File: config.mk
export PLATFORM = ihp-sg13g2
export DESIGN_NAME = capture_readout_flat
export DESIGN_NICKNAME = d
export VERILOG_FILES = /design/src/rtl/scope_pkg.sv /design/src/rtl/capture_readout_if.sv /design/src/rtl/readout_skid.sv /design/src/rtl/capture_readout.sv /design/src/flat_wrapper.sv
export SDC_FILE = /design/constraint.sdc
export NUM_CORES = 1
export LEC_CHECK = 0
export BUFFER_PORTS_ARGS = -buffer_cell sg13g2_buf_2
export CORE_MARGIN = 24
export CORE_UTILIZATION = 30
export CTS_CLUSTER_SIZE = 4
export DETAILED_ROUTE_END_ITERATION = 12
export SYNTH_ARGS = -nofsm -noshare
export SYNTH_HDL_FRONTEND = slang
export SYNTH_SLANG_ARGS = --single-unit
File: constraint.sdc
create_clock -name clk -period 6.95 [get_ports clk]
set_input_delay 0.695 -clock clk [delete_from_list [all_inputs] [get_ports clk]]
set_output_delay 0.695 -clock clk [all_outputs]
set_load 0.05 [all_outputs]
File: src/rtl/scope_pkg.sv
// Shared definitions for the scope capture readout path.
//   ADDR_W_DEF / DATA_W_DEF : default RAM address and sample widths
//   rd_state_t              : readout FSM state encoding
//   wrap_inc()              : circular-buffer address increment (modulus -> 0)
package scope_pkg;

    localparam int unsigned ADDR_W_DEF = 16;
    localparam int unsigned DATA_W_DEF = 8;

    typedef enum logic [1:0] {
        StIdle = 2'd0,
        StLoad = 2'd1,
        StRun  = 2'd2,
        StDone = 2'd3
    } rd_state_t;

    // Next address in a circular buffer whose highest valid address is modulus.
    function automatic logic [ADDR_W_DEF-1:0] wrap_inc(input logic [ADDR_W_DEF-1:0] addr,
                                                        input logic [ADDR_W_DEF-1:0] modulus);
        return (addr == modulus) ? '0 : addr + ADDR_W_DEF'(1);
    endfunction

endpackage

File: src/rtl/capture_readout_if.sv
// Bundle of the readout control, RAM read and output stream signals.
//   control : start, trig_addr, pretrig, length, modulus -> busy, done
//   RAM     : ram_rd, ram_addr -> ram_rdata (one cycle latency)
//   stream  : out_data, out_valid, out_last <- out_ready
// slave is the readout engine's view, master is the host/RAM/consumer view.
interface capture_readout_if #(
    parameter int unsigned ADDR_W = scope_pkg::ADDR_W_DEF,
    parameter int unsigned DATA_W = scope_pkg::DATA_W_DEF
);
    logic              start;
    logic [ADDR_W-1:0] trig_addr;
    logic [ADDR_W-1:0] pretrig;
    logic [ADDR_W-1:0] length;
    logic [ADDR_W-1:0] modulus;
    logic              busy;
    logic              done;
    logic              ram_rd;
    logic [ADDR_W-1:0] ram_addr;
    logic [DATA_W-1:0] ram_rdata;
    logic [DATA_W-1:0] out_data;
    logic              out_valid;
    logic              out_ready;
    logic              out_last;

    modport slave (
        input  start, trig_addr, pretrig, length, modulus, ram_rdata, out_ready,
        output busy, done, ram_rd, ram_addr, out_data, out_valid, out_last
    );

    modport master (
        output start, trig_addr, pretrig, length, modulus, ram_rdata, out_ready,
        input  busy, done, ram_rd, ram_addr, out_data, out_valid, out_last
    );

endinterface

File: src/rtl/readout_skid.sv
// Two-entry FIFO of {last, data} that catches RAM read data the consumer
// could not take yet.
//   clk, reset_n           : clock, async active-low reset (empties the FIFO)
//   push_i/push_last_i/... : write one entry
//   pop_i                  : drop the head entry
//   count_o                : occupancy 0..2
//   head_last_o/head_data_o: head entry (meaningful when count_o != 0)
module readout_skid import scope_pkg::*; #(
    parameter int unsigned DATA_W = DATA_W_DEF
) (
    input  logic              clk,
    input  logic              reset_n,
    input  logic              push_i,
    input  logic              push_last_i,
    input  logic [DATA_W-1:0] push_data_i,
    input  logic              pop_i,
    output logic [1:0]        count_o,
    output logic              head_last_o,
    output logic [DATA_W-1:0] head_data_o
);

    logic [DATA_W:0] mem_q [2];
    logic            wr_ptr_q;
    logic            rd_ptr_q;
    logic [1:0]      count_q, count_d;

    always_comb begin
        count_d = count_q;
        if (push_i && !pop_i) begin
            count_d = count_q + 2'd1;
        end else if (pop_i && !push_i) begin
            count_d = count_q - 2'd1;
        end
    end

    always_ff @(posedge clk or negedge reset_n) begin
        if (!reset_n) begin
            mem_q[0] <= '0;
            mem_q[1] <= '0;
            wr_ptr_q <= 1'b0;
            rd_ptr_q <= 1'b0;
            count_q  <= 2'd0;
        end else begin
            if (push_i) begin
                mem_q[wr_ptr_q] <= {push_last_i, push_data_i};
                wr_ptr_q        <= ~wr_ptr_q;
            end
            if (pop_i) begin
                rd_ptr_q <= ~rd_ptr_q;
            end
            count_q <= count_d;
        end
    end

    assign count_o                    = count_q;
    assign {head_last_o, head_data_o} = mem_q[rd_ptr_q];

endmodule

File: src/rtl/capture_readout.sv
// Streams a window of samples out of the circular capture RAM.
// On start, the window begins pretrig samples (clamped to the buffer) before
// trig_addr and covers length samples, wrapping from modulus to 0.
//   clk, reset_n : clock, async active-low reset
//   bus (slave)  : control (start/params, busy/done), RAM read port,
//                  valid/ready output stream with last marker
module capture_readout import scope_pkg::*; #(
    parameter int unsigned ADDR_W = ADDR_W_DEF,
    parameter int unsigned DATA_W = DATA_W_DEF
) (
    input  logic             clk,
    input  logic             reset_n,
    capture_readout_if.slave bus
);

    rd_state_t         state_q, state_d;
    logic [ADDR_W-1:0] trig_q, trig_d, pre_q, pre_d, len_q, len_d, mod_q, mod_d;
    logic [ADDR_W-1:0] addr_q, addr_d, rem_q, rem_d;
    logic              inflight_q, inflight_d, infl_last_q, infl_last_d;

    logic [1:0]        fifo_cnt;
    logic              fifo_last;
    logic [DATA_W-1:0] fifo_data;

    logic              head_valid, head_last, pop, fifo_pop, push, issue;
    logic [DATA_W-1:0] head_data;
    logic [2:0]        occ_w;
    logic [ADDR_W:0]   p_w, start_w;

    // The read returning this cycle is presented directly when the FIFO is
    // empty, so the first sample is visible in the cycle its data arrives.
    always_comb begin
        head_valid = (fifo_cnt != 2'd0) || inflight_q;
        if (fifo_cnt != 2'd0) begin
            head_data = fifo_data;
            head_last = fifo_last;
        end else begin
            head_data = bus.ram_rdata;
            head_last = infl_last_q;
        end
        pop      = head_valid && bus.out_ready;
        fifo_pop = pop && (fifo_cnt != 2'd0);
        push     = inflight_q && !(pop && (fifo_cnt == 2'd0));
        // Buffered plus in-flight after this cycle's pop must leave room.
        occ_w    = 3'(fifo_cnt) + 3'(inflight_q) - 3'(pop);
        issue    = (state_q == StRun) && (rem_q != '0) && (occ_w < 3'd2);
    end

    // Window start, computed one bit wider so the wrap case cannot overflow.
    always_comb begin
        p_w = (pre_q > mod_q) ? {1'b0, mod_q} : {1'b0, pre_q};
        if (p_w <= {1'b0, trig_q}) begin
            start_w = {1'b0, trig_q} - p_w;
        end else begin
            start_w = {1'b0, trig_q} + {1'b0, mod_q} + (ADDR_W + 1)'(1) - p_w;
        end
    end

    always_comb begin
        state_d     = state_q;
        trig_d      = trig_q;
        pre_d       = pre_q;
        len_d       = len_q;
        mod_d       = mod_q;
        addr_d      = addr_q;
        rem_d       = rem_q;
        inflight_d  = issue;
        infl_last_d = issue && (rem_q == ADDR_W'(1));
        unique case (state_q)
            StIdle: begin
                if (bus.start) begin
                    trig_d  = bus.trig_addr;
                    pre_d   = bus.pretrig;
                    len_d   = bus.length;
                    mod_d   = bus.modulus;
                    state_d = StLoad;
                end
            end
            StLoad: begin
                addr_d  = ADDR_W'(start_w);
                rem_d   = len_q;
                state_d = (len_q == '0) ? StDone : StRun;
            end
            StRun: begin
                if (issue) begin
                    rem_d  = rem_q - ADDR_W'(1);
                    addr_d = wrap_inc(addr_q, mod_q);
                end
                if (pop && head_last) begin
                    state_d = StDone;
                end
            end
            StDone: begin
                state_d = StIdle;
            end
            default: state_d = StIdle;
        endcase
    end

    always_ff @(posedge clk or negedge reset_n) begin
        if (!reset_n) begin
            state_q     <= StIdle;
            trig_q      <= '0;
            pre_q       <= '0;
            len_q       <= '0;
            mod_q       <= '0;
            addr_q      <= '0;
            rem_q       <= '0;
            inflight_q  <= 1'b0;
            infl_last_q <= 1'b0;
        end else begin
            state_q     <= state_d;
            trig_q      <= trig_d;
            pre_q       <= pre_d;
            len_q       <= len_d;
            mod_q       <= mod_d;
            addr_q      <= addr_d;
            rem_q       <= rem_d;
            inflight_q  <= inflight_d;
            infl_last_q <= infl_last_d;
        end
    end

    readout_skid #(
        .DATA_W(DATA_W)
    ) u_skid (
        .clk        (clk),
        .reset_n    (reset_n),
        .push_i     (push),
        .push_last_i(infl_last_q),
        .push_data_i(bus.ram_rdata),
        .pop_i      (fifo_pop),
        .count_o    (fifo_cnt),
        .head_last_o(fifo_last),
        .head_data_o(fifo_data)
    );

    assign bus.busy      = (state_q == StLoad) || (state_q == StRun);
    assign bus.done      = (state_q == StDone);
    assign bus.ram_rd    = issue;
    assign bus.ram_addr  = addr_q;
    assign bus.out_valid = head_valid;
    assign bus.out_data  = head_valid ? head_data : '0;
    assign bus.out_last  = head_valid && head_last;

endmodule

File: src/flat_wrapper.sv
// flat-port wrapper written by rule: the top's interface ports become plain ports
module capture_readout_flat import scope_pkg::*;
#(
    parameter int unsigned ADDR_W = ADDR_W_DEF,
    parameter int unsigned DATA_W = DATA_W_DEF
)
  (clk, reset_n, bus_start, bus_trig_addr, bus_pretrig, bus_length, bus_modulus, bus_ram_rdata, bus_out_ready, bus_busy, bus_done, bus_ram_rd, bus_ram_addr, bus_out_data, bus_out_valid, bus_out_last);
  capture_readout_if #(.ADDR_W(ADDR_W), .DATA_W(DATA_W)) bus_i ();
  input  logic clk;
  input  logic reset_n;
  input wire logic [$bits(bus_i.start)-1:0] bus_start;
  input wire logic [$bits(bus_i.trig_addr)-1:0] bus_trig_addr;
  input wire logic [$bits(bus_i.pretrig)-1:0] bus_pretrig;
  input wire logic [$bits(bus_i.length)-1:0] bus_length;
  input wire logic [$bits(bus_i.modulus)-1:0] bus_modulus;
  input wire logic [$bits(bus_i.ram_rdata)-1:0] bus_ram_rdata;
  input wire logic [$bits(bus_i.out_ready)-1:0] bus_out_ready;
  output wire logic [$bits(bus_i.busy)-1:0] bus_busy;
  output wire logic [$bits(bus_i.done)-1:0] bus_done;
  output wire logic [$bits(bus_i.ram_rd)-1:0] bus_ram_rd;
  output wire logic [$bits(bus_i.ram_addr)-1:0] bus_ram_addr;
  output wire logic [$bits(bus_i.out_data)-1:0] bus_out_data;
  output wire logic [$bits(bus_i.out_valid)-1:0] bus_out_valid;
  output wire logic [$bits(bus_i.out_last)-1:0] bus_out_last;
  assign bus_i.start = bus_start;
  assign bus_i.trig_addr = bus_trig_addr;
  assign bus_i.pretrig = bus_pretrig;
  assign bus_i.length = bus_length;
  assign bus_i.modulus = bus_modulus;
  assign bus_i.ram_rdata = bus_ram_rdata;
  assign bus_i.out_ready = bus_out_ready;
  assign bus_busy = bus_i.busy;
  assign bus_done = bus_i.done;
  assign bus_ram_rd = bus_i.ram_rd;
  assign bus_ram_addr = bus_i.ram_addr;
  assign bus_out_data = bus_i.out_data;
  assign bus_out_valid = bus_i.out_valid;
  assign bus_out_last = bus_i.out_last;
  capture_readout #(.ADDR_W(ADDR_W), .DATA_W(DATA_W)) u_core (.clk(clk), .reset_n(reset_n), .bus(bus_i));
endmodule
# Yosys cells after proc, flatten, opt, wreduce, memory -nomap -nowiden
# Cells that the tools add are included.
[word_totals]
elab_cells = 91
ff_bits = 122
output_inout_bits = 29
inputBits = 76
[op_classes]
addsub = 10
reduce_logical = 27
order_cmp = 6
bitwise_logic = 4
eq_ne = 8
mux = 22
[ops]
columns = ["operator", "count"]
rows = [
  ["$mux 16", 5],
  ["$pmux 16 s2", 2],
  ["$mux 9", 4],
  ["$add 16x1->16 const B", 2],
  ["$sub 16x16->16", 2],
  ["$bwmux 18", 1],
  ["$le 17x16->1", 1],
  ["$add 16x16->16", 1],
  ["$eq 16x1->1 const B", 1],
  ["$eq 16x16->1", 1],
  ["$gt 16x16->1", 1],
  ["$logic_not 16->1", 1],
  ["$mux 8", 2],
  ["$reduce_bool 16->1", 1],
  ["$sub 16x1->16 const B", 1],
  ["$logic_and 1x1->1", 12],
  ["$demux 9 s1", 1],
  ["$mux 2", 4],
  ["$pmux 2 s4", 1],
  ["$reduce_and 2->1", 3],
  ["$reduce_bool 2->1", 3],
  ["$eq 2x2->1 const B", 2],
  ["$ge 2x2->1 const B", 2],
  ["$logic_not 2->1", 2],
  ["14 further kinds", 21],
]

# Depth between registers and ports, before layout
# Gate-level depths: netlist of the first run.
[logic_depth]
word_depth = 10
ltp_mapped = 23
ltp_nobuf = 16

# Cells and area by module
# From an unflattened synthesis of the first run, not the netlist that was laid out.
[hier_totals]
cells_unflattened = 1173
area_unflattened_um2 = 16736.4
[by_module_without_submodules]
columns = ["module", "area_per_inst_um2", "cells_each", "n_inst", "seq_area_each_um2"]
rows = [
  ["capture_readout", 15001.9, 1111, 1, 4898.9],
  ["readout_skid", 1734.5, 62, 1, 1077.8],
]

# Worst setup path before layout of the first run
# Ideal clock, no wire load.
[synth_timing]
path_kind = "register -> register"
from = "reg u_core.mod_q[8]"
to = "reg u_core.addr_q[14] (netlist: u_core.bus.ram_addr[14])"
synth_period_minus_slack_ps = 2788
setup_time_ps = 122
t_arrival_ps = 2666
slack_ps = 4162
stages_incl_launch_ff = 23
n_path_buf = 7
t_required_ps = 6828
path_cell_list = "dfrbpq_1 -> buf_8 -> xnor2_1 -> nand4_1 -> nor4_2 -> a221oi_1 -> buf_4 -> and4_1 -> buf_8 -> nor2_2 -> buf_8 -> mux2_1 -> buf_2 -> xnor2_1 -> nor4_2 -> and4_1 -> a221oi_1 -> nor2_2 -> buf_4 -> buf_4 -> nor2_1 -> a221oi_1 -> nand2_1"
[synth_between]
elab_chain_len = 5
elab_cells_between_ends = 12
cone_classes = "add/sub (4); order compare (2); eq/ne (1); mux (5)"
[synth_lines]
columns = ["element", "line_no", "rtl"]
rows = [
  ["from (decl)", "capture_readout.sv:17", "logic [ADDR_W-1:0] trig_q, trig_d, pre_q, pre_d, len_q, len_d, mod_q, mod_d;"],
  ["from (signal assigned)", "capture_readout.sv:116", "mod_q <= mod_d;"],
  ["$add 16x16->16 or $gt 16x16->1 (tied branches)", "capture_readout.sv:55, capture_readout.sv:51", ""],
  ["$add 16x1->16 or $mux 16 (tied branches)", "capture_readout.sv:55, capture_readout.sv:51", ""],
  ["$sub 16x16->16 (tied with other cells)", "capture_readout.sv:55", "start_w = {1'b0, trig_q} + {1'b0, mod_q} + (ADDR_W + 1)'(1) - p_w;"],
  ["$mux 16", "capture_readout.sv:52", "if (p_w <= {1'b0, trig_q}) begin"],
  ["$pmux 16 s2 *", "capture_readout.sv:69", "unique case (state_q)"],
  ["to (signal assigned)", "capture_readout.sv:117", "addr_q <= addr_d;"],
  ["to (decl)", "capture_readout.sv:18", "logic [ADDR_W-1:0] addr_q, addr_d, rem_q, rem_d;"],
]
# Every way passes the cells marked *; elsewhere a longest branch is shown, timed or not. The select of a mux whose other input is x is not followed.
# A chain may end at the register's enable or synchronous reset.

# Worst setup path after layout of the first run
[layout_timing]
from = "reg u_core.mod_q[10]"
to = "reg u_core.addr_q[3] (netlist: u_core.bus.ram_addr[3])"
[layout_between]
elab_chain_len = 5
elab_cells_between_ends = 10
cone_classes = "add/sub (2); order compare (2); eq/ne (1); mux (5)"
[layout_lines]
columns = ["element", "line_no", "rtl"]
rows = [
  ["$gt 16x16->1", "capture_readout.sv:51", "p_w = (pre_q > mod_q) ? {1'b0, mod_q} : {1'b0, pre_q};"],
  ["$mux 16", "capture_readout.sv:51", ""],
  ["$sub 16x16->16 (tied with other cells)", "capture_readout.sv:55", ""],
  ["$mux 16", "capture_readout.sv:52", ""],
  ["$pmux 16 s2 *", "capture_readout.sv:69", ""],
]
# Marks and branches as above.

==> flow_summary.json, run 1 <==
{
  "fp-row-count": 63,
  "synthDistinctLibCells": 36,
  "coreArea_um2": 57800,
  "drive_above_1_share_pct": 11.3,
  "gr-usage-metal3_pct": 12.1,
  "status": "complete, but fails checks",
  "crit_arrival_ns": 4.23,
  "use_metal4_pct": 0.299,
  "yosysMostFrequentCell": "o21ai_1",
  "cts_max_path_buffers": 3,
  "taps": 0,
  "gr-total-overflow": 0,
  "crit_family": "simple AND/OR/NAND/NOR gates",
  "syn_inst": 1289,
  "io_buffers": 104,
  "areaGrowthSynthToFinish_pct": 12.4,
  "reg2reg_from": "u_core.mod_q[10]$_DFFE_PN0P_",
  "wirelength_mm": 44.8,
  "path_clk_slew_ns": 0.02,
  "layout.nets": 1517,
  "cp-start-kind": "flop",
  "worstSkewPairLatency_ns": 0.39,
  "yosys-top-cells-count": "o21ai_1, dfrbpq_1, nand2_1, a21oi_1, buf_1",
  "ios": 105,
  "drc": 0,
  "ys.flop_type": "dfrbpq_1",
  "min_path_type": "reg2reg",
  "critical_path.startpoint": "u_core.mod_q[10]$_DFFE_PN0P_",
  "ys_ff_latch": 122,
  "drv_cap": 0,
  "syn_nets": 1365,
  "grt_first_pass_wirelength_mm": 68.0,
  "vias": 9964,
  "hold_end": "u_core.u_skid.wr_ptr_q$_DFFE_PN0P_",
  "viasPerCell": 6.90,
  "drv_slew": 0,
  "critical_path_peak_fanout": 8,
  "grt_use_metal2_pct": 15.1,
  "place_area_um2": 18400,
  "die_x_um": 291,
  "cts_hold_buffers": 0,
  "yosysTopAreaCell": "dfrbpq_1",
  "period_share_pct": 57.3,
  "violations": "fanout limit",
  "avgSynthCellArea_um2": 13.7,
  "min-delay-start": "u_core.u_skid.wr_ptr_q$_DFFE_PN0P_",
  "worstMarginPinSlew_ns": 0.530,
  "r2r-end": "u_core.bus.ram_addr[3]$_DFFE_PN0P_",
  "cts_buffers": 49,
  "grt_max_degree": 17,
  "worstRegToRegCells": 20,
  "cts_tree": "done",
  "grt.total_usage_pct": 6.83,
  "globalplace.congestion": 0.572,
  "post_cts_resized": 0,
  "whs_path_depth": 1,
  "synthTopCellsByArea": "dfrbpq_1, o21ai_1, mux2_1",
  "worst-path-buf-inv": 5,
  "max_stage_delay_ns": 0.35,
  "first_pass_iters": 5,
  "final_area_um2": 19900,
  "antenna_found_initial": 0,
  "grt.busiest_layer": "Metal2",
  "synth_warnings": 1,
  "rsz0062_at_grt": "false",
  "die_h_um": 291,
  "crit_path_frequent_cell": "buf_1",
  "cts_setup_buffers": 0,
  "fin_tns_setup_ns": 0,
  "cts_sinks": 122,
  "cp_slowest_cell": "nand4_1",
  "drv_fanout": 1,
  "min_period_ns": 3.98,
  "fmax_mhz": 251,
  "crit_path_end_kind": "flop",
  "rrSetupSlack_ns": 2.97,
  "ant_nets": 0,
  "n_antenna_cell": 0,
  "hold_violations": 0,
  "floorplan.initialDensity_pct": 30.6,
  "worstPathRequired_ns": 7.20,
  "clock_skew_ns": 0.0299,
  "ys_seq_area_share_pct": 33.8,
  "wl_per_cell_um": 31.0,
  "netlist_area_um2": 17700,
  "slew_headroom_pct": 78.9,
  "criticalPathCategory": "reg2reg",
  "cp_cell_sequence": "xnor2_1, nand4_1, nor3_1, o21ai_1, nand4_1, buf_1, buf_1, buf_1, a22oi_1, or3_1, a21o_1, or4_1, nor3_1, nor2_2, buf_1, buf_1, mux2_1, nor2_1, o21ai_1, nand2_1",
  "setup-violations-final": 0,
  "cts_root_buf": "buf_8",
  "htreeDepth": 5,
  "die-area_um2": 84700,
  "yosys.area.top_type_share_pct": 33.8,
  "grt_pass1_vias": 9981,
  "drtIter0Drc": 537,
  "dp.final_hpwl_mm": 36.4
}
[metrics by stage]
stage / cells / hold slack [ns] / setup slack, ns / util, %
3_5_place_dp: 1390 / 0.281 / 3.10 / 31.8
2_1_floorplan: 1289 / 0.266 / 4.16 / -
4_1_cts: 1445 / 0.297 / 3.13 / 34.4
6_report: 1445 / 0.296 / 2.97 / 34.4
3_3_place_gp: 1390 / 0.281 / 3.28 / 31.8
5_1_grt: 1445 / 0.317 / 2.69 / 34.4
[flip-flops by register name, indices dropped and copies added (netlist names), 2 cells and up]
register,cells
u_core.trig_q,16
u_core.len_q,16
u_core.state_q,2
u_core.bus.ram_addr,16
u_core.pre_q,16
u_core.u_skid.count_o,2
u_core.rem_q,16
u_core.mod_q,16
u_core.u_skid.mem_q,18
[worst reg2reg max path: cells and delay by family (launching register included)]
| family | cells | stage delay, ns |
|---|---|---|
| AOI/OAI and AO/OA | 4 | 0.63 |
| xor gates and xnor gates | 1 | 0.25 |
| buffers and inverters | 5 | 0.95 |
| DFF | 1 | 0.25 |
| muxes | 1 | 0.17 |
| and+or+nand+nor | 9 | 1.60 |
[kinds of logic after synthesis]
| family | Yosys count | synth area share (%) |
|---|---|---|
| DFF | 122 | 33.8 |
| muxes | 57 | 5.84 |
| buffers and inverters | 176 | 8.06 |
| xor gates and xnor gates | 96 | 7.87 |
| AOI/OAI and AO/OA | 348 | 19.6 |
| and+or+nand+nor | 490 | 24.9 |
[worst max-delay path by stage]
| stage | end | slack, ns | cells past startpoint |
|---|---|---|---|
| final | u_core.bus.ram_addr[3]$_DFFE_PN0P_ | 2.97 | 20 |
| after global routing | u_core.bus.ram_addr[3]$_DFFE_PN0P_ | 2.69 | 19 |
| after CTS | u_core.bus.ram_addr[3]$_DFFE_PN0P_ | 3.13 | 19 |
| after detailed placement | u_core.bus.ram_addr[3]$_DFFE_PN0P_ | 3.10 | 19 |
| after global placement | u_core.bus.ram_addr[3]$_DFFE_PN0P_ | 3.28 | 20 |
| after floorplan | u_core.bus.ram_addr[14]$_DFFE_PN0P_ | 4.16 | 22 |
[final cells by class]
type	instances	area [µm²]
clock buffer	49	1500
timing repair buffer	220	1790
clock inverter	6	32.7
sequential	122	5980
inverter	57	310
fill	3787	37900
multi-input combinational	991	10300
[cell usage in the layout, fill, tap and decap left out, drive strengths merged, types with 34 or more instances in the layout]
cell / netlist / layout
buf: 119 / 269
o21ai: 172 / 172
nand2: 124 / 124
dfrbpq: 122 / 122
a21oi: 91 / 91
nor2: 77 / 77
inv: 57 / 63
xnor2: 60 / 60
mux2: 57 / 57
nand3: 53 / 53
xor2: 36 / 36
a22oi: 36 / 36
nor4: 36 / 36
nor3: 34 / 34
[layer usage]
| metal | vias to the layer above | wire length, µm |
|---|---|---|
| Metal5 | - | 157 |
| Metal4 | 9 | 2060 |
| Metal3 | 328 | 21900 |
| Metal2 | 4716 | 20700 |
| Metal1 | 4911 | - |
Power of run 1 is not shown: default switching activity piles up to over one toggle a cycle in this logic, so the estimate is an artifact.
==> run 2: changes to the inputs <==
clock period = 3.7 ns   (was 6.95 ns; I/O delays follow)
==> run 2 against run 1 <==
Net effect: first-iteration DRC count grew 25%; the run still ends with fanout limit unresolved; global-route usage grew 0.16 points; die area is the same; non-clock buffer count grew 34; largest cell class unchanged; worst hold slack lost 0.14 ns; highest routed layer unchanged; critical path depth shrank 1.
==> flow_summary.json, run 2 (same netlist as run 1, synthesis figures left out) <==
{
  "status": "complete, but fails checks",
  "violations": "fanout limit",
  "antenna_found_initial": 0,
  "viasPerCell": 6.86,
  "gr-total-overflow": 0,
  "hold_violations": 0,
  "drtIter0Drc": 670,
  "layout.nets": 1551,
  "drive_above_1_share_pct": 11.6,
  "drv_slew": 0,
  "floorplan.initialDensity_pct": 30.6,
  "die_x_um": 291,
  "die-area_um2": 84700,
  "io_buffers": 104,
  "mostFrequentLayoutCell": "o21ai_1",
  "worstMarginPinSlew_ns": 0.757,
  "ant_nets": 0,
  "areaGrowthSynthToFinish_pct": 14.0,
  "fp-row-count": 63,
  "drc": 0,
  "slew_headroom_pct": 69.8,
  "fmax_mhz": 290,
  "cts_setup_buffers": 0,
  "drv_cap": 0,
  "coreArea_um2": 57800,
  "cts_root_buf": "buf_8",
  "dp.final_hpwl_mm": 36.7,
  "cp-start-kind": "flop",
  "cts_tree": "done",
  "crit_path_end_kind": "flop",
  "cts_buffers": 49,
  "grt_max_degree": 17,
  "wirelength_mm": 46.0,
  "multi_input_comb_area_um2": 10300,
  "most-common-layout-cells": "o21ai_1, buf_1, nand2_1, dfrbpq_1, buf_2",
  "drv_fanout": 1,
  "top_register": "u_core.u_skid.mem_q",
  "cts_hold_buffers": 0,
  "critical_path_peak_fanout": 8,
  "vias": 10200,
  "clock_skew_ns": 0.00529,
  "globalplace.congestion": 0.555,
  "path_clk_slew_ns": 0.03,
  "ios": 105,
  "criticalPathCategory": "reg2reg",
  "grt.total_usage_pct": 6.99,
  "period_share_pct": 93.2,
  "ff_latch_area_um2": 5980,
  "wl_per_cell_um": 31.1,
  "n_antenna_cell": 0,
  "crit_arrival_ns": 3.70,
  "cts_sinks": 122,
  "min_period_ns": 3.45,
  "fillers": 3762,
  "post_cts_resized": 0,
  "cts_max_path_buffers": 3,
  "largest_reg_flops": 18,
  "taps": 0,
  "htreeDepth": 5,
  "grt_pass1_vias": 9920,
  "min_path_type": "in2reg",
  "fin_tns_setup_ns": 0,
  "setup-violations-final": 0,
  "worstPathRequired_ns": 3.95,
  "grt_first_pass_wirelength_mm": 69.4,
  "worstSkewPairLatency_ns": 0.37,
  "first_pass_iters": 7,
  "die_h_um": 291
}
[run 2: cell types whose count changed in the layout (fill, tap and decap cells not counted), sizes merged]
cell  change
buf      +34
[run 2: routing by layer]
metal   share of wire (%)  vias up  global-route usage [%]  wire, µm
Metal2                 46     4742                    15.9     21100
Metal1                  -     4990                       -         -
Metal4                5.6        8                   0.248      2570
Metal5              0.052        -                       0        24
Metal3                 49      410                    12.2     22300
[run 2: final timing paths]
kind                                                          from                             endpoint  slack, ns  depth (start not counted)
worst min-delay path                              bus_trig_addr[8]         u_core.trig_q[8]$_DFFE_PN0P_       0.16                          3
worst min register to register  u_core.u_skid.wr_ptr_q$_DFFE_PN0P_   u_core.u_skid.wr_ptr_q$_DFFE_PN0P_       0.30                          1
min in group asynchronous                                  reset_n  u_core.u_skid.mem_q[17]$_DFFE_PN0P_       0.26                          1
worst max register to register        u_core.mod_q[12]$_DFFE_PN0P_   u_core.bus.ram_addr[3]$_DFFE_PN0P_       0.25                         19
max in group asynchronous                                  reset_n         u_core.mod_q[12]$_DFFE_PN0P_       2.61                          4
worst max-delay path                  u_core.mod_q[12]$_DFFE_PN0P_   u_core.bus.ram_addr[3]$_DFFE_PN0P_       0.25                         19
[run 2: through the flow]
step / hold WS [ns] / instances / utilization, % / setup slack, ns / area, µm²
6_report: 0.160 / 1479 / 34.9 / 0.253 / 20200
5_1_grt: 0.124 / 1479 / 34.9 / -0.00859 / 20200
4_1_cts: 0.129 / 1458 / 34.6 / 0.160 / 20000
3_5_place_dp: 0.287 / 1403 / 31.9 / 0.170 / 18500
3_3_place_gp: 0.280 / 1403 / 31.9 / 0.270 / 18500
2_1_floorplan: 0.266 / 1289 / - / 0.912 / 17700
[run 2: layout make-up]
type / count / share of cell area, %
Multi-Input combinational cell: 991 / 51.0
Inverter: 57 / 1.54
Clock inverter: 6 / 0.162
Clock buffer: 49 / 7.45
Sequential cell: 122 / 29.6
Timing Repair Buffer: 254 / 10.2
[run 2: critical path, cell delays in order (launching register included)]
cell and delay [ns]:
dfrbpq_1 0.26, nor2b_1 0.09, a221oi_1 0.22, nor3_1 0.12, a221oi_1 0.32, and4_1 0.34
nor2_2 0.09, buf_1 0.16, a21oi_2 0.17, xnor2_1 0.12, nor4_1 0.23, buf_1 0.15
and4_1 0.15, a221oi_1 0.15, nor2_2 0.16, buf_1 0.19, mux2_1 0.21, nor2_1 0.06
o21ai_1 0.07, nand2_1 0.04
Power of run 2 is left out for the same reason.
==> run 3: changes to the inputs <==
CORE_ASPECT_RATIO = 2   (was unset)
MAX_ROUTING_LAYER = Metal4   (was unset)
RECOVER_POWER = 100   (was unset)
==> run 3 against run 2 <==
Net effect: the flow still finishes with violations (fanout limit); register-to-register slack worse by 0.05 ns; routed wire length up 7.9%; sequential cell count unchanged; utilization up 1.5 points; clock skew up 0.024 ns; critical endpoint unchanged.
==> flow_summary.json, run 3 (same netlist as run 1, synthesis figures left out) <==
{
  "layout.nets": 1594,
  "hold_violations": 0,
  "crit_cells": 22,
  "rrSetupSlack_ns": 0.20,
  "endpoint": "u_core.bus.ram_addr[3]$_DFFE_PN0P_",
  "path_clk_slew_ns": 0.02,
  "min_period_ns": 3.50,
  "fmax_mhz": 286,
  "viasPerCell": 6.96,
  "areaGrowthSynthToFinish_pct": 19.7,
  "mostFrequentLayoutCell": "buf_1",
  "dpl.cell_count": 1450,
  "min_path_type": "in2reg",
  "die-area_um2": 86100,
  "crit_arrival_ns": 3.68,
  "largest_reg_flops": 18,
  "clock_skew_ns": 0.0294,
  "die_x_um": 220,
  "setup-violations-final": 0,
  "crit_path_end_kind": "flop",
  "dp.final_hpwl_mm": 40.6,
  "drv_cap": 0,
  "drv_slew": 0,
  "final_util_pct": 36.4,
  "grt_pass1_vias": 9793,
  "cts_buffers": 49,
  "wl_per_cell_um": 32.6,
  "reg2reg_from": "u_core.mod_q[10]$_DFFE_PN0P_",
  "crit_path_frequent_cell": "buf_1",
  "wl_metal2_mm": 25.6,
  "cts_tree": "done",
  "die_h_um": 392,
  "worstSkewPairLatency_ns": 0.31,
  "taps": 0,
  "final_cells": 1522,
  "cts_root_buf": "buf_16",
  "antenna_found_initial": 0,
  "drive_above_1_share_pct": 10.2,
  "worstMarginPinSlew_ns": 0.732,
  "floorplan.initialDensity_pct": 30.4,
  "cts_sinks": 122,
  "cp-start-kind": "flop",
  "grt_first_pass_wirelength_mm": 72.7,
  "first_pass_iters": 5,
  "htreeDepth": 5,
  "drtIter0Drc": 917,
  "drv_fanout": 1,
  "ios": 105,
  "critical_path_peak_fanout": 8,
  "top_layer": "Metal4",
  "cts_max_path_buffers": 3,
  "period_share_pct": 94.5,
  "fp-row-count": 90,
  "most-common-layout-cells": "buf_1, o21ai_1, nand2_1, dfrbpq_1, buf_2",
  "worstRegToRegCells": 22,
  "io_buffers": 104,
  "n_antenna_cell": 0,
  "cts_hold_buffers": 0,
  "critical_path.startpoint": "u_core.mod_q[10]$_DFFE_PN0P_",
  "cp_slowest_cell": "nand4_1",
  "vias": 10600,
  "worstPathRequired_ns": 3.89,
  "crit_family": "simple AND/OR/NAND/NOR gates",
  "r2r-end": "u_core.bus.ram_addr[3]$_DFFE_PN0P_",
  "wirelength_mm": 49.7,
  "grt_max_degree": 17,
  "drc": 0,
  "slew_headroom_pct": 70.8,
  "grt.total_usage_pct": 10.5,
  "gr-total-overflow": 0,
  "status": "complete, but fails checks",
  "cp_cell_sequence": "xnor2_1, nand4_1, buf_2, nor2_1, nand3_1, buf_1, and2_1, buf_1, nand2_2, buf_1, buf_2, a21oi_1, a22oi_1, o21ai_1, and4_1, a221oi_1, nor2_2, buf_1, mux2_1, nor2_1, o21ai_1, nand2_1",
  "top_register": "u_core.u_skid.mem_q",
  "worst-path-buf-inv": 6,
  "wl_metal3_mm": 18.1,
  "criticalPathCategory": "reg2reg",
  "violations": "fanout limit",
  "fillers": 3835,
  "max_stage_delay_ns": 0.24,
  "route.metal4.wl_mm": 5.96,
  "coreArea_um2": 58300,
  "globalplace.congestion": 0.684,
  "ant_nets": 0
}
[run 3: changes by cell type in the layout (fill, tap and decap cells not counted), sizes merged]
cell and change:
buf +43
[run 3: final cells by class]
cell class / count / area (µm²) / area share [%]
Clock inverter: 6 / 32.7 / 0.154
Multi-Input combinational cell: 991 / 10300 / 48.6
Clock buffer: 49 / 2220 / 10.5
Timing Repair Buffer: 297 / 2350 / 11.1
Inverter: 57 / 310 / 1.46
Sequential cell: 122 / 5980 / 28.2
[run 3: through the flow]
stage,hold slack [ns],setup WS [ns],setup TNS [ns],instance area (µm²)
6_report,0.225,0.204,0,21200
5_1_grt,0.103,-0.0313,-0.116,21200
4_1_cts,0.165,0.0737,0,21100
3_5_place_dp,0.294,0.0936,0,18900
3_3_place_gp,0.279,0.103,0,18900
2_1_floorplan,0.266,0.912,0,17700
[run 3: routing by layer]
metal / up-vias / GRT usage (%)
Metal1: 5091 / -
Metal2: 4896 / 20.3
Metal3: 611 / 9.62
Metal4: 0 / 1.79
Metal5: - / -
[run 3: worst min-delay path by stage]
stage	start	cells after the start	slack, ns	to
after global placement	u_core.rem_q[12]$_DFFE_PN0P_	2	0.28	u_core.rem_q[12]$_DFFE_PN0P_
after CTS	bus_trig_addr[5]	3	0.17	u_core.trig_q[5]$_DFFE_PN0P_
after floorplan	u_core.u_skid.wr_ptr_q$_DFFE_PN0P_	1	0.27	u_core.u_skid.wr_ptr_q$_DFFE_PN0P_
after global routing	bus_trig_addr[5]	3	0.10	u_core.trig_q[5]$_DFFE_PN0P_
after detailed placement	u_core.u_skid.wr_ptr_q$_DFFE_PN0P_	1	0.29	u_core.u_skid.wr_ptr_q$_DFFE_PN0P_
final	bus_trig_addr[5]	3	0.23	u_core.trig_q[5]$_DFFE_PN0P_
[run 3: what timing repair did]
item,in CTS,in global routing
gates resized for setup,0,6
setup buffers,0,17
setup endpoints to repair,0,16
[run 3: worst min-delay path, cell delays in order]
cell	delay, ns
buf_2	0.06
nand2_1	0.03
o21ai_1	0.04
Power of run 3 is left out for the same reason.
